### src/rtl/cpu_mem_bridge.sv
// cpu_mem_bridge: arbitrates instruction read, data read and data write
// requests from the core onto one byte-enabled synchronous RAM port.
// Ports:
//   clk, rst_n                           clock, async active-low reset
//   i_read_*, d_read_*, d_write_*        request pulses with size/address/data
//   read_valid/read_data/read_src        read response to the core
//   write_finish, misalign               write done / misaligned-grant pulses
//   mem_re/mem_we/mem_adr/mem_be/...     RAM port
module cpu_mem_bridge #(
   parameter int AW     = 16,
   parameter int RD_LAT = 1
) (
   input  logic          clk,
   input  logic          rst_n,
   input  logic          i_read_req,
   input  logic          i_read_w,
   input  logic          i_read_hw,
   input  logic [31:0]   i_read_adr,
   input  logic          d_read_req,
   input  logic          d_read_w,
   input  logic          d_read_hw,
   input  logic [31:0]   d_read_adr,
   input  logic          d_write_req,
   input  logic          d_write_w,
   input  logic          d_write_hw,
   input  logic [31:0]   d_write_adr,
   input  logic [31:0]   d_write_data,
   output logic          read_valid,
   output logic [31:0]   read_data,
   output logic          read_src,
   output logic          write_finish,
   output logic          misalign,
   output logic          mem_re,
   output logic          mem_we,
   output logic [AW-3:0] mem_adr,
   output logic [3:0]    mem_be,
   output logic [31:0]   mem_wdata,
   input  logic [31:0]   mem_rdata
);

   localparam logic [1:0] S_IDLE = 2'd0;
   localparam logic [1:0] S_RD   = 2'd1;
   localparam logic [1:0] S_RESP = 2'd2;
   localparam logic [1:0] S_WR   = 2'd3;

   localparam logic [1:0] SZ_B = 2'd0;
   localparam logic [1:0] SZ_H = 2'd1;
   localparam logic [1:0] SZ_W = 2'd2;

   function automatic logic [1:0] size_of(input logic w, input logic hw);
      if (w)
         return SZ_W;
      else if (hw)
         return SZ_H;
      else
         return SZ_B;
   endfunction

   logic          unused_adr;
   assign unused_adr = ^{i_read_adr[31:AW], d_read_adr[31:AW],
                         d_write_adr[31:AW]};

   logic [1:0]    state_q, state_d;
   logic [2:0]    cnt_q, cnt_d;

   logic          ir_pend_q, ir_pend_d;
   logic [AW-1:0] ir_adr_q, ir_adr_d;
   logic [1:0]    ir_sz_q, ir_sz_d;
   logic          dr_pend_q, dr_pend_d;
   logic [AW-1:0] dr_adr_q, dr_adr_d;
   logic [1:0]    dr_sz_q, dr_sz_d;
   logic          dw_pend_q, dw_pend_d;
   logic [AW-1:0] dw_adr_q, dw_adr_d;
   logic [1:0]    dw_sz_q, dw_sz_d;
   logic [31:0]   dw_data_q, dw_data_d;

   logic          cur_src_q, cur_src_d;
   logic [1:0]    cur_a_q, cur_a_d;
   logic [1:0]    cur_sz_q, cur_sz_d;
   logic [AW-3:0] mem_adr_q, mem_adr_d;
   logic [31:0]   read_data_q, read_data_d;
   logic          read_src_q, read_src_d;

   logic          idle;
   logic          gnt_ir, gnt_dr, gnt_dw;
   logic          g_any, g_rd, g_src;
   logic [AW-1:0] g_adr;
   logic [1:0]    g_sz, g_a;
   logic [31:0]   g_dat, g_lanes, lane_rdata;
   logic [3:0]    g_be;
   logic          ir_cap, dr_cap, dw_cap;

   // Fixed priority: write, then data read, then instruction read.
   assign idle   = (state_q == S_IDLE);
   assign gnt_dw = idle && dw_pend_q;
   assign gnt_dr = idle && dr_pend_q && !dw_pend_q;
   assign gnt_ir = idle && ir_pend_q && !dr_pend_q && !dw_pend_q;

   always_comb begin
      g_any = 1'b0;
      g_rd  = 1'b0;
      g_src = 1'b0;
      g_adr = '0;
      g_sz  = SZ_B;
      g_dat = '0;
      unique case (1'b1)
         gnt_dw: begin
            g_any = 1'b1;
            g_adr = dw_adr_q;
            g_sz  = dw_sz_q;
            g_dat = dw_data_q;
         end
         gnt_dr: begin
            g_any = 1'b1;
            g_rd  = 1'b1;
            g_src = 1'b1;
            g_adr = dr_adr_q;
            g_sz  = dr_sz_q;
         end
         gnt_ir: begin
            g_any = 1'b1;
            g_rd  = 1'b1;
            g_adr = ir_adr_q;
            g_sz  = ir_sz_q;
         end
         default: ;
      endcase
   end

   assign g_a = g_adr[1:0];

   always_comb begin
      g_be    = 4'hF;
      g_lanes = g_dat;
      unique case (g_sz)
         SZ_B: begin
            g_be    = 4'b0001 << g_a;
            g_lanes = {4{g_dat[7:0]}};
         end
         SZ_H: begin
            g_be    = g_a[1] ? 4'b1100 : 4'b0011;
            g_lanes = {2{g_dat[15:0]}};
         end
         default: ;
      endcase
   end

   // Misaligned accesses still run; the low address bits are simply
   // dropped on the word-addressed RAM port.
   assign misalign  = g_any && (((g_sz == SZ_H) && g_a[0]) ||
                                ((g_sz == SZ_W) && (g_a != 2'b00)));
   assign mem_re    = g_any && g_rd;
   assign mem_we    = g_any && !g_rd;
   assign mem_be    = g_any ? g_be : 4'h0;
   assign mem_wdata = mem_we ? g_lanes : 32'h0;
   assign mem_adr   = mem_adr_d;

   always_comb begin
      lane_rdata = mem_rdata;
      unique case (cur_sz_q)
         SZ_B: lane_rdata = {24'h0, mem_rdata[{cur_a_q, 3'b000} +: 8]};
         SZ_H: lane_rdata = cur_a_q[1] ? {16'h0, mem_rdata[31:16]}
                                       : {16'h0, mem_rdata[15:0]};
         default: ;
      endcase
   end

   // A request in its own grant cycle is re-captured; otherwise a request
   // to an already-pending source is dropped.
   assign ir_cap = i_read_req  && (!ir_pend_q || gnt_ir);
   assign dr_cap = d_read_req  && (!dr_pend_q || gnt_dr);
   assign dw_cap = d_write_req && (!dw_pend_q || gnt_dw);

   always_comb begin
      ir_pend_d = ir_cap || (ir_pend_q && !gnt_ir);
      ir_adr_d  = ir_cap ? i_read_adr[AW-1:0] : ir_adr_q;
      ir_sz_d   = ir_cap ? size_of(i_read_w, i_read_hw) : ir_sz_q;
      dr_pend_d = dr_cap || (dr_pend_q && !gnt_dr);
      dr_adr_d  = dr_cap ? d_read_adr[AW-1:0] : dr_adr_q;
      dr_sz_d   = dr_cap ? size_of(d_read_w, d_read_hw) : dr_sz_q;
      dw_pend_d = dw_cap || (dw_pend_q && !gnt_dw);
      dw_adr_d  = dw_cap ? d_write_adr[AW-1:0] : dw_adr_q;
      dw_sz_d   = dw_cap ? size_of(d_write_w, d_write_hw) : dw_sz_q;
      dw_data_d = dw_cap ? d_write_data : dw_data_q;
   end

   always_comb begin
      state_d     = state_q;
      cnt_d       = cnt_q;
      cur_src_d   = cur_src_q;
      cur_a_d     = cur_a_q;
      cur_sz_d    = cur_sz_q;
      mem_adr_d   = g_any ? g_adr[AW-1:2] : mem_adr_q;
      read_data_d = read_data_q;
      read_src_d  = read_src_q;
      unique case (state_q)
         S_IDLE: begin
            if (g_any && g_rd) begin
               state_d   = S_RD;
               cnt_d     = 3'(RD_LAT);
               cur_src_d = g_src;
               cur_a_d   = g_a;
               cur_sz_d  = g_sz;
            end else if (g_any) begin
               state_d = S_WR;
            end
         end
         S_RD: begin
            cnt_d = cnt_q - 3'd1;
            if (cnt_d == 3'd0) begin
               read_data_d = lane_rdata;
               read_src_d  = cur_src_q;
               state_d     = S_RESP;
            end
         end
         S_RESP:  state_d = S_IDLE;
         default: state_d = S_IDLE;
      endcase
   end

   assign read_valid   = (state_q == S_RESP);
   assign write_finish = (state_q == S_WR);
   assign read_data    = read_data_q;
   assign read_src     = read_src_q;

   always_ff @(posedge clk or negedge rst_n) begin
      if (!rst_n) begin
         state_q     <= S_IDLE;
         cnt_q       <= '0;
         ir_pend_q   <= 1'b0;
         ir_adr_q    <= '0;
         ir_sz_q     <= '0;
         dr_pend_q   <= 1'b0;
         dr_adr_q    <= '0;
         dr_sz_q     <= '0;
         dw_pend_q   <= 1'b0;
         dw_adr_q    <= '0;
         dw_sz_q     <= '0;
         dw_data_q   <= '0;
         cur_src_q   <= 1'b0;
         cur_a_q     <= '0;
         cur_sz_q    <= '0;
         mem_adr_q   <= '0;
         read_data_q <= '0;
         read_src_q  <= 1'b0;
      end else begin
         state_q     <= state_d;
         cnt_q       <= cnt_d;
         ir_pend_q   <= ir_pend_d;
         ir_adr_q    <= ir_adr_d;
         ir_sz_q     <= ir_sz_d;
         dr_pend_q   <= dr_pend_d;
         dr_adr_q    <= dr_adr_d;
         dr_sz_q     <= dr_sz_d;
         dw_pend_q   <= dw_pend_d;
         dw_adr_q    <= dw_adr_d;
         dw_sz_q     <= dw_sz_d;
         dw_data_q   <= dw_data_d;
         cur_src_q   <= cur_src_d;
         cur_a_q     <= cur_a_d;
         cur_sz_q    <= cur_sz_d;
         mem_adr_q   <= mem_adr_d;
         read_data_q <= read_data_d;
         read_src_q  <= read_src_d;
      end
   end

endmodule

### config.mk
export PLATFORM = ihp-sg13g2
export DESIGN_NAME = cpu_mem_bridge
export DESIGN_NICKNAME = d
export VERILOG_FILES = /design/src/rtl/cpu_mem_bridge.sv
export SDC_FILE = /design/constraint.sdc
export NUM_CORES = 1
export LEC_CHECK = 0
export ABC_AREA = 1
export BUFFER_PORTS_ARGS = -buffer_cell sg13g2_buf_4
export CORE_MARGIN = 25
export CORE_UTILIZATION = 30
export DETAILED_ROUTE_END_ITERATION = 6
export GPL_TIMING_DRIVEN = 0
export MAX_ROUTING_LAYER = Metal4
export PLACE_DENSITY = 0.6
export REMOVE_ABC_BUFFERS = 1
export SYNTH_ARGS = -nofsm -noshare
export SYNTH_HDL_FRONTEND = slang
export SYNTH_SLANG_ARGS = --single-unit
export TNS_END_PERCENT = 100
### constraint.sdc
create_clock -name clk -period 1.2 [get_ports clk]
set_clock_uncertainty 0.05 [all_clocks]
set_input_delay 0 -clock clk [delete_from_list [all_inputs] [get_ports clk]]
set_output_delay 0 -clock clk [all_outputs]
set_load 0.01 [all_outputs]
==> Word-level counts from Yosys, hierarchy flattened <==
Cells that the tools add are included.
{ "totals": {"reg_bits": 146, "latch_bits": 0, "mem_bits_rw": 0, "mem_bits_ro": 0, "input_bits": 171, "out_inout_bits": 88, "wordCells": 99, "mem_count": 0} }
{ "classes": {"addsub": 1, "multipliers": 0, "div_mod_pow": 0, "order_cmp": 0, "n_eq_ne": 9, "n_shift": 2, "n_mux": 26, "n_bitwise": 0, "reduce_logical": 43} }
{ "op_table": {"columns": ["cell", "count"], "rows": [
  ["$pmux W32 S2", 2],
  ["$mux W32", 2],
  ["$pmux W16 S3", 1],
  ["$shiftx A32 B6 Y8", 1],
  ["$logic_and A1 B1 Y1", 17],
  ["$mux W16", 1],
  ["$mux W14", 1],
  ["$mux W2", 6],
  ["$mux W4", 2],
  ["$pmux W4 S2", 1],
  ["$reduce_and A2 Y1", 4],
  ["$logic_not A1 Y1", 7],
  ["$logic_or A1 B1 Y1", 7],
  ["$eq A2 B1 Y1 const B", 3],
  ["$eq A2 B2 Y1 const B", 3],
  ["$logic_not A2 Y1", 3],
  ["$mux W1", 6],
  ["$pmux W2 S3", 1],
  ["$pmux W3 S2", 1],
  ["$ne A2 B2 Y1 const B", 2],
  ["$pmux W2 S2", 1],
  ["$reduce_bool A2 Y1", 2],
  ["$shl A1 B2 Y4 const A", 1],
  ["$logic_not A3 Y1", 1],
  ["5 further kinds", 5]
]} }

==> Logic depth before layout (Yosys ltp) <==
Gate-level depths: netlist of the first run.
{ "depth": {"word_depth": 9, "ltp_mapped": 12, "mapped_depth_nobuf": 9} }

==> Least setup slack after synthesis of the first run <==
No wires, ideal clock.
{ "synth_timing": {"path_kind": "flip-flop to flip-flop", "from": "reg state_q[1]", "to": "reg ir_adr_q[10]", "setup_ns": 0.122, "arrival_ns": 1.037, "required_time_ns": 1.028, "setup_slack_ns": -0.009, "stages_incl_launch_ff": 11, "n_path_buf": 4, "synth_period_minus_slack_ns": 1.209, "path_cell_list": "dfrbpq_1 buf_8 nor2_2 nand2_2 nor2b_2 buf_8 inv_1 a21oi_2 buf_8 buf_8 mux2_1"} }
{ "synth_between": {"elab_chain_cells": 6} }
{ "synth_lines": {"columns": ["item", "line", "rtl"], "rows": [
  ["start, declared", "63", "logic [1:0] state_q, state_d;"],
  ["start signal, assigned", "247", "state_q <= state_d;"],
  ["$logic_not A2 Y1", "94", "assign idle = (state_q == S_IDLE);"],
  ["$logic_and A1 B1 Y1 (3 in series)", "97", "assign gnt_ir = idle && ir_pend_q && !dr_pend_q && !dw_pend_q;"],
  ["$logic_or A1 B1 Y1", "170", "assign ir_cap = i_read_req && (!ir_pend_q || gnt_ir);"],
  ["$logic_and A1 B1 Y1", "170", null],
  ["end signal, assigned", "250", "ir_adr_q <= ir_adr_d;"],
  ["end, declared", "67", "logic [AW-1:0] ir_adr_q, ir_adr_d;"]
]} }
Every way passes these cells.
A chain may end at the register's enable or synchronous reset.

==> Worst setup path after layout of the first run <==
{ "layout_timing": {"from": "reg state_q[0]", "to": "out mem_be[3]"} }
{ "layout_between": {"elab_chain_cells": 8, "elab_cells_between_ends": 17, "cone_classes": "1 x eq/ne; 1 x shift; 6 x mux; 9 x reduce/logical"} }
{ "layout_lines": {"columns": ["item", "line", "rtl"], "rows": [
  ["$logic_not A2 Y1 (*)", "94", null],
  ["$logic_and A1 B1 Y1 (3 in series)", "97", null],
  ["$pmux W2 S3 or $pmux W16 S3 (tied branches)", "106", "unique case (1'b1)"],
  ["$eq A2 B1 Y1 (tied with other cells)", "135", "unique case (g_sz)"],
  ["$pmux W4 S2", "135", null],
  ["$mux W4 (*)", "154", "assign mem_be = g_any ? g_be : 4'h0;"],
  ["end, declared", "36", "output logic [3:0] mem_be,"]
]} }
Mark *: on every way between the ends. The rest lies on a longest branch, timed or not.

==> impl_metrics.ini, run 1 <==
[clock_tree]
cts_sinks = 146
clk_pin_slew_ps = 30
clk_latency_ps = 370
clock_path_buffers = 3
root_buffer = buf_8
cts_made_buffers = 49
cts_tree = built
cts_max_level = 5

[flow_run]
maxCapViolCount = 0

[critical_path]
rr_worst_depth = 17
cp-startpoint = state_q[0]
worstPathRequired_ps = 1150
critical_path_class = reg2out
cp-start-kind = flop
endpoint_kind = primary output
reg2reg_from = state_q[0]
cp_max_fo = 7
cp.arrival_ps = 1640

[global_route]
grt_pass1_wl_mm = 55.41
grt_pass1_vias = 7078
grt_max_degree = 17
track_usage = 0.1063
grt_antenna_before_repair = 0
overflow = 0

[timing]
fin_setup_tns_ps = -22560
period_needed_ps = 1695
fin_crit_sh = 1.412
final_max_slew_viol_count = 0
worst_slack_ps = -494.7
grt_setup_unrepaired = yes
fmax_mhz = 590.1
drv_fanout = 1
setup_viol = 90
max_slew_margin = 0.8376
hold_viol_final = 0
worst_pin_slew_ps = 407.3

[synth]
synth_top_area_frac = 0.5786
yosys.area.top_type = dfrbpq_1
ys_ff_latch = 146
synth_cell_types = 27
synth_common_cells = dfrbpq_1 (146), nand2_1 (103), mux2_1 (79)
yosysSeqAreaShare = 0.5786
yosys_warnings = 1
synth_most_common_cell = dfrbpq_1
synth_ff_type = dfrbpq_1
syn_avg_cell_area_um2 = 18.70
ys_top_cells_by_area = dfrbpq_1 (58%), mux2_1 (12%), nand2_1 (6.0%), nand3_1 (3.2%), o21ai_1 (2.9%)
syn_inst = 661
synthesis.area_um2 = 12360

[drt]
wl_per_cell_um = 32.34
drc = 0
dr.pass1.iters = 4
antenna_left = 0
avgViaCountPerCell = 5.498
wl_mm = 38.07
drt-metal2-wl_mm = 20.11
wl_metal3_mm = 17.51
drtIter0Drc = 317
route.metal4.wl_um = 448
route.vias.total = 6471

[layout]
final_area_um2 = 20820
antennaDiodeCount = 0
post-route-util = 0.5143
multi_input_area_um2 = 4492
fillCellCount = 2203
nNetsFinal = 1336
seq_area_um2 = 7161
drive_above_1_share = 0.3331
area_delta_synth_final_pct = 68.44

[die]
dieWidth_um = 253.0
core_um2 = 40480
ios = 259
die_area_um2 = 64000
rows = 53
die_h_um = 253.0
start_util = 0.3053
nWellTaps = 0

[pwr]
p_per_area_nw_per_um2 = 1229
ir_drop_mv = 15.23
p_leak_nw = 1451

[placement]
hpwl_mm = 27.62
gp_congestion = 0.7196
place_ws_ps = -1115
port_buffers = 210
dpl_cell_area_um2 = 15500

[outcome]
status = complete, but fails checks
violations = fanout limit, setup timing

[min_path]
hold_class = in2async
[kinds of logic after synthesis]
logic type,Yosys count,share of synthesized area
compound gates,112,0.09064
flops,146,0.5786
buf+inv,102,0.06811
simple gates,222,0.1466
mux,79,0.1160
[what timing repair did]
item                                    CTS  global route
hold buffers                            121             0
setup buffers                            67            28
endpoints found under the hold margin   121             0
endpoints found under the setup margin  186           158
cloned                                    0             0
pin swaps                                23            14
resized for setup                       124            74
[cell usage in the layout (no fill, tap or decap), types with 7 or more instances in the layout]
master,count
buf_4,219
dfrbpq_1,141
dlygate4sd3_1,121
nand2_1,94
buf_1,86
mux2_1,79
buf_8,73
inv_1,68
nand3_1,43
o21ai_1,40
nor2_1,27
a21oi_1,27
a22oi_1,26
buf_16,23
buf_2,16
nand2_2,13
nor2b_2,12
nor2_2,10
a21o_1,10
inv_2,8
nand4_1,8
a21oi_2,7
[stage by stage]
stage	hold slack, ps	total power, W	cells
after floorplan	43.27	0.01388	625
after global placement	114.1	0.01737	835
after detailed placement	121.6	0.01754	912
after CTS	69.70	0.02496	1158
after global routing	65.60	0.02681	1177
final	92.11	0.02559	1177
[flip-flops by register name, indices dropped and copies added (netlist names)]
name and cells:
cur_src_q 1, ir_adr_q 16, cur_a_q 2, read_data 32, dw_pend_q 1, dr_pend_q 1
state_q 2, dr_adr_q 16, mem_adr_q 14, read_src 1, dw_sz_q 2, ir_sz_q 2
ir_pend_q 1, cnt_q 3, dw_data_q 32, dr_sz_q 2, cur_sz_q 2, dw_adr_q 16
[layer usage]
layer	up-vias	part of all wire	GRT usage
Metal1	3365	-	-
Metal2	3038	0.53	0.1842
Metal3	68	0.46	0.1284
Metal4	0	0.012	0.0005981
Metal5	-	0	-
[cell type report]
cell class / count / share of cell area
clock buffer: 49 / 0.07224
clock inverter: 14 / 0.003660
timing repair buffer: 489 / 0.3451
inverter: 66 / 0.01934
sequential: 146 / 0.3439
multi-input combinational: 413 / 0.2158
[critical path: stages, from the launching register on]
cell and delay [ps]:
dfrbpq_2 190, nor2_2 110, nand2_2 130, inv_8 40, buf_1 140, buf_8 120, nand2_1 60, nand3_1 120
inv_1 90, o21ai_1 140, buf_4 140
[report_power, final]
| part | switching, W | internal [W] | total (W) |
|---|---|---|---|
| registers | 0.000747 | 0.00971 | 0.0105 |
| logic | 0.00408 | 0.00526 | 0.00934 |
| clock network | 0.00181 | 0.00398 | 0.00580 |
| total | 0.00664 | 0.0189 | 0.0256 |
[worst paths after layout]
kind,end,slack (ps)
setup reg to reg,mem_adr_q[8],-440
hold reg to reg,dw_data_q[17],240
hold / removal,read_src,90
setup / recovery,mem_be[3],-490
min in group clk,dw_adr_q[10],150
max in group asynchronous,cnt_q[0],170
(Power assumes the default switching activity.)
==> run 2: changes to the inputs <==
- CORE_UTILIZATION: 30 -> 45
- CTS_CLUSTER_DIAMETER: unset -> 60
- PLACE_DENSITY: 0.6 -> 0.82
==> run 2 against run 1 <==
- the run still ends with fanout limit, setup timing unresolved
- sequential share of layout area about the same
- routed wire length increased by 12%
- count of clock-buffer cells in the layout is the same
- critical endpoint is now mem_adr[2]
- largest cell class is now flip-flops and latches
- largest power group unchanged
- highest routed layer unchanged
==> impl_metrics.ini, run 2 (synthesized netlist as in run 1, its figures left out) <==
[layout]
nNetsFinal = 1324
layout_commonest_cell = buf_4
antennaDiodeCount = 0
drive_above_1_share = 0.3657
area_delta_synth_final_pct = 68.53
post-route-util = 0.7762
final_cell_mix = buf_4 (217), dfrbpq_1 (140), dlygate4sd3_1 (121)
final_area_um2 = 20830

[critical_path]
cp.arrival_ps = 1650
crit_path_cell_trace = nor2_2, nand2_2, nor2b_2, buf_2, buf_8, nor2_2, inv_2, nor2_2, buf_8, nand2_2, nand4_1, buf_4
critical_path_class = reg2out
rr_worst_depth = 13
cp_max_fo = 8
cp-startpoint = state_q[0]
cp.buffers_inverters = 5
worstPathRequired_ps = 1150
endpoint_kind = primary output
cp-start-kind = flop
reg2reg_from = state_q[0]
crit_family = simple AND/OR/NAND/NOR gates
cpPeakStageDelay_ps = 190
worstSetupPathDepth = 12
cp_common_cell = nor2_2
crit_path_top_delay_cell = dfrbpq_2

[die]
die_h_um = 215.7
dieWidth_um = 215.7
start_util = 0.4606
die_area_um2 = 46540
core_um2 = 26840
nWellTaps = 0
rows = 43
ios = 259

[timing]
worst_slack_ps = -497.4
period_needed_ps = 1697
fin_crit_sh = 1.414
final_max_slew_viol_count = 0
drv_fanout = 1
grt_setup_unrepaired = yes
setup_viol = 105
fmax_mhz = 589.2
hold_viol_final = 0
max_slew_margin = 0.8856
worst_pin_slew_ps = 287.0

[drt]
dr.pass1.iters = 5
antenna_left = 0
avgViaCountPerCell = 6.315
wl_mm = 42.80
wl_per_cell_um = 36.74
drtIter0Drc = 650
drc = 0
drt-metal2-wl_mm = 22.94
route.vias.total = 7357
route.metal4.wl_mm = 3.020
wl_metal3_mm = 16.84

[pwr]
clockPowerShare = 0.223
p_leak_nw = 653.7
p_sw_w = 0.007274
p_int_w = 0.01892
switching_share = 0.2777
p_per_area_nw_per_um2 = 1257
seqPwrFrac = 0.406
pwr-share-comb = 0.372
total_power_w = 0.02620
ir_drop_mv = 34.82

[min_path]
hold_class = in2async

[global_route]
grt_max_degree = 17
track_usage = 0.1545
grt_pass1_wl_mm = 57.18
overflow = 0
grt_pass1_vias = 7127
grt_antenna_before_repair = 0

[clock_tree]
cts_sinks = 146
clk_latency_ps = 370
clock_path_buffers = 3
cts_made_buffers = 49
root_buffer = buf_8
cts_max_level = 5
clk_pin_slew_ps = 30
cts_tree = built

[placement]
hpwl_mm = 25.59
dpl_cell_area_um2 = 15530
gp_congestion = 0.6952
port_buffers = 210

[outcome]
status = complete, but fails checks
violations = fanout limit, setup timing

[flow_run]
maxCapViolCount = 0
==> run 2: cell types whose count changed in the layout (fill, tap and decap cells not counted), sizes merged <==
cell	delta
buf	-12
==> run 2: worst min-delay path, cell delays in order <==
cell   delay (ps)
buf_4          70
buf_1         130
buf_1         170
==> run 2: cell type report <==
class / instances / area [um2]
inverters: 66 / 417.3
clock buffers: 49 / 1504
clock inverters: 14 / 76.20
flip-flops and latches: 146 / 7163
multi-input cells: 413 / 4618
repair buffers: 477 / 7054
fillers: 875 / 6006
==> run 2: worst paths after layout <==
| path | endpoint | slack [ps] |
|---|---|---|
| max in group asynchronous | dr_adr_q[7] | 320 |
| max | mem_adr[2] | -500 |
| min | dw_adr_q[5] | 80 |
| min reg2reg | dw_data_q[20] | 250 |
| max reg2reg | mem_adr_q[8] | -240 |
| min in group clk | dw_pend_q | 150 |
==> run 2: metal layers <==
layer   GRT usage  up-vias  share of wire
Metal5          -        -              0
Metal4   0.005570        0          0.071
Metal3     0.1595      421           0.39
Metal2     0.2970     3569           0.54
Metal1          -     3367              -
==> run 2: power by group through the flow <==
stage / registers [W] / clock network [W] / logic [W]
6_report: 0.0106 / 0.00584 / 0.00973
5_1_grt: 0.0107 / 0.00606 / 0.0103
4_1_cts: 0.0105 / 0.00575 / 0.00845
3_5_place_dp: 0.0105 / 0 / 0.00698
3_3_place_gp: 0.0105 / 0 / 0.00668
2_1_floorplan: 0.0104 / 0 / 0.00350
==> run 2: metrics by stage <==
stage	hold WS, ps	setup TNS (ps)	instances	setup slack [ps]
floorplan	43.27	-101100	625	-1597
global placement	114.4	-222860	835	-2649
detailed placement	116.7	-80930	915	-1087
CTS	73.08	-22070	1137	-462.8
global route	84.40	-32090	1165	-587.5
finish	81.06	-23180	1165	-497.4
==> run 2: timing repair <==
item / 4_1_cts / 5_1_grt
hold buffers: 121 / 0
pin swaps: 14 / 22
hold endpoints to repair: 121 / 0
gates resized for setup: 136 / 108
setup buffers: 50 / 35
endpoints found under the setup margin: 185 / 180
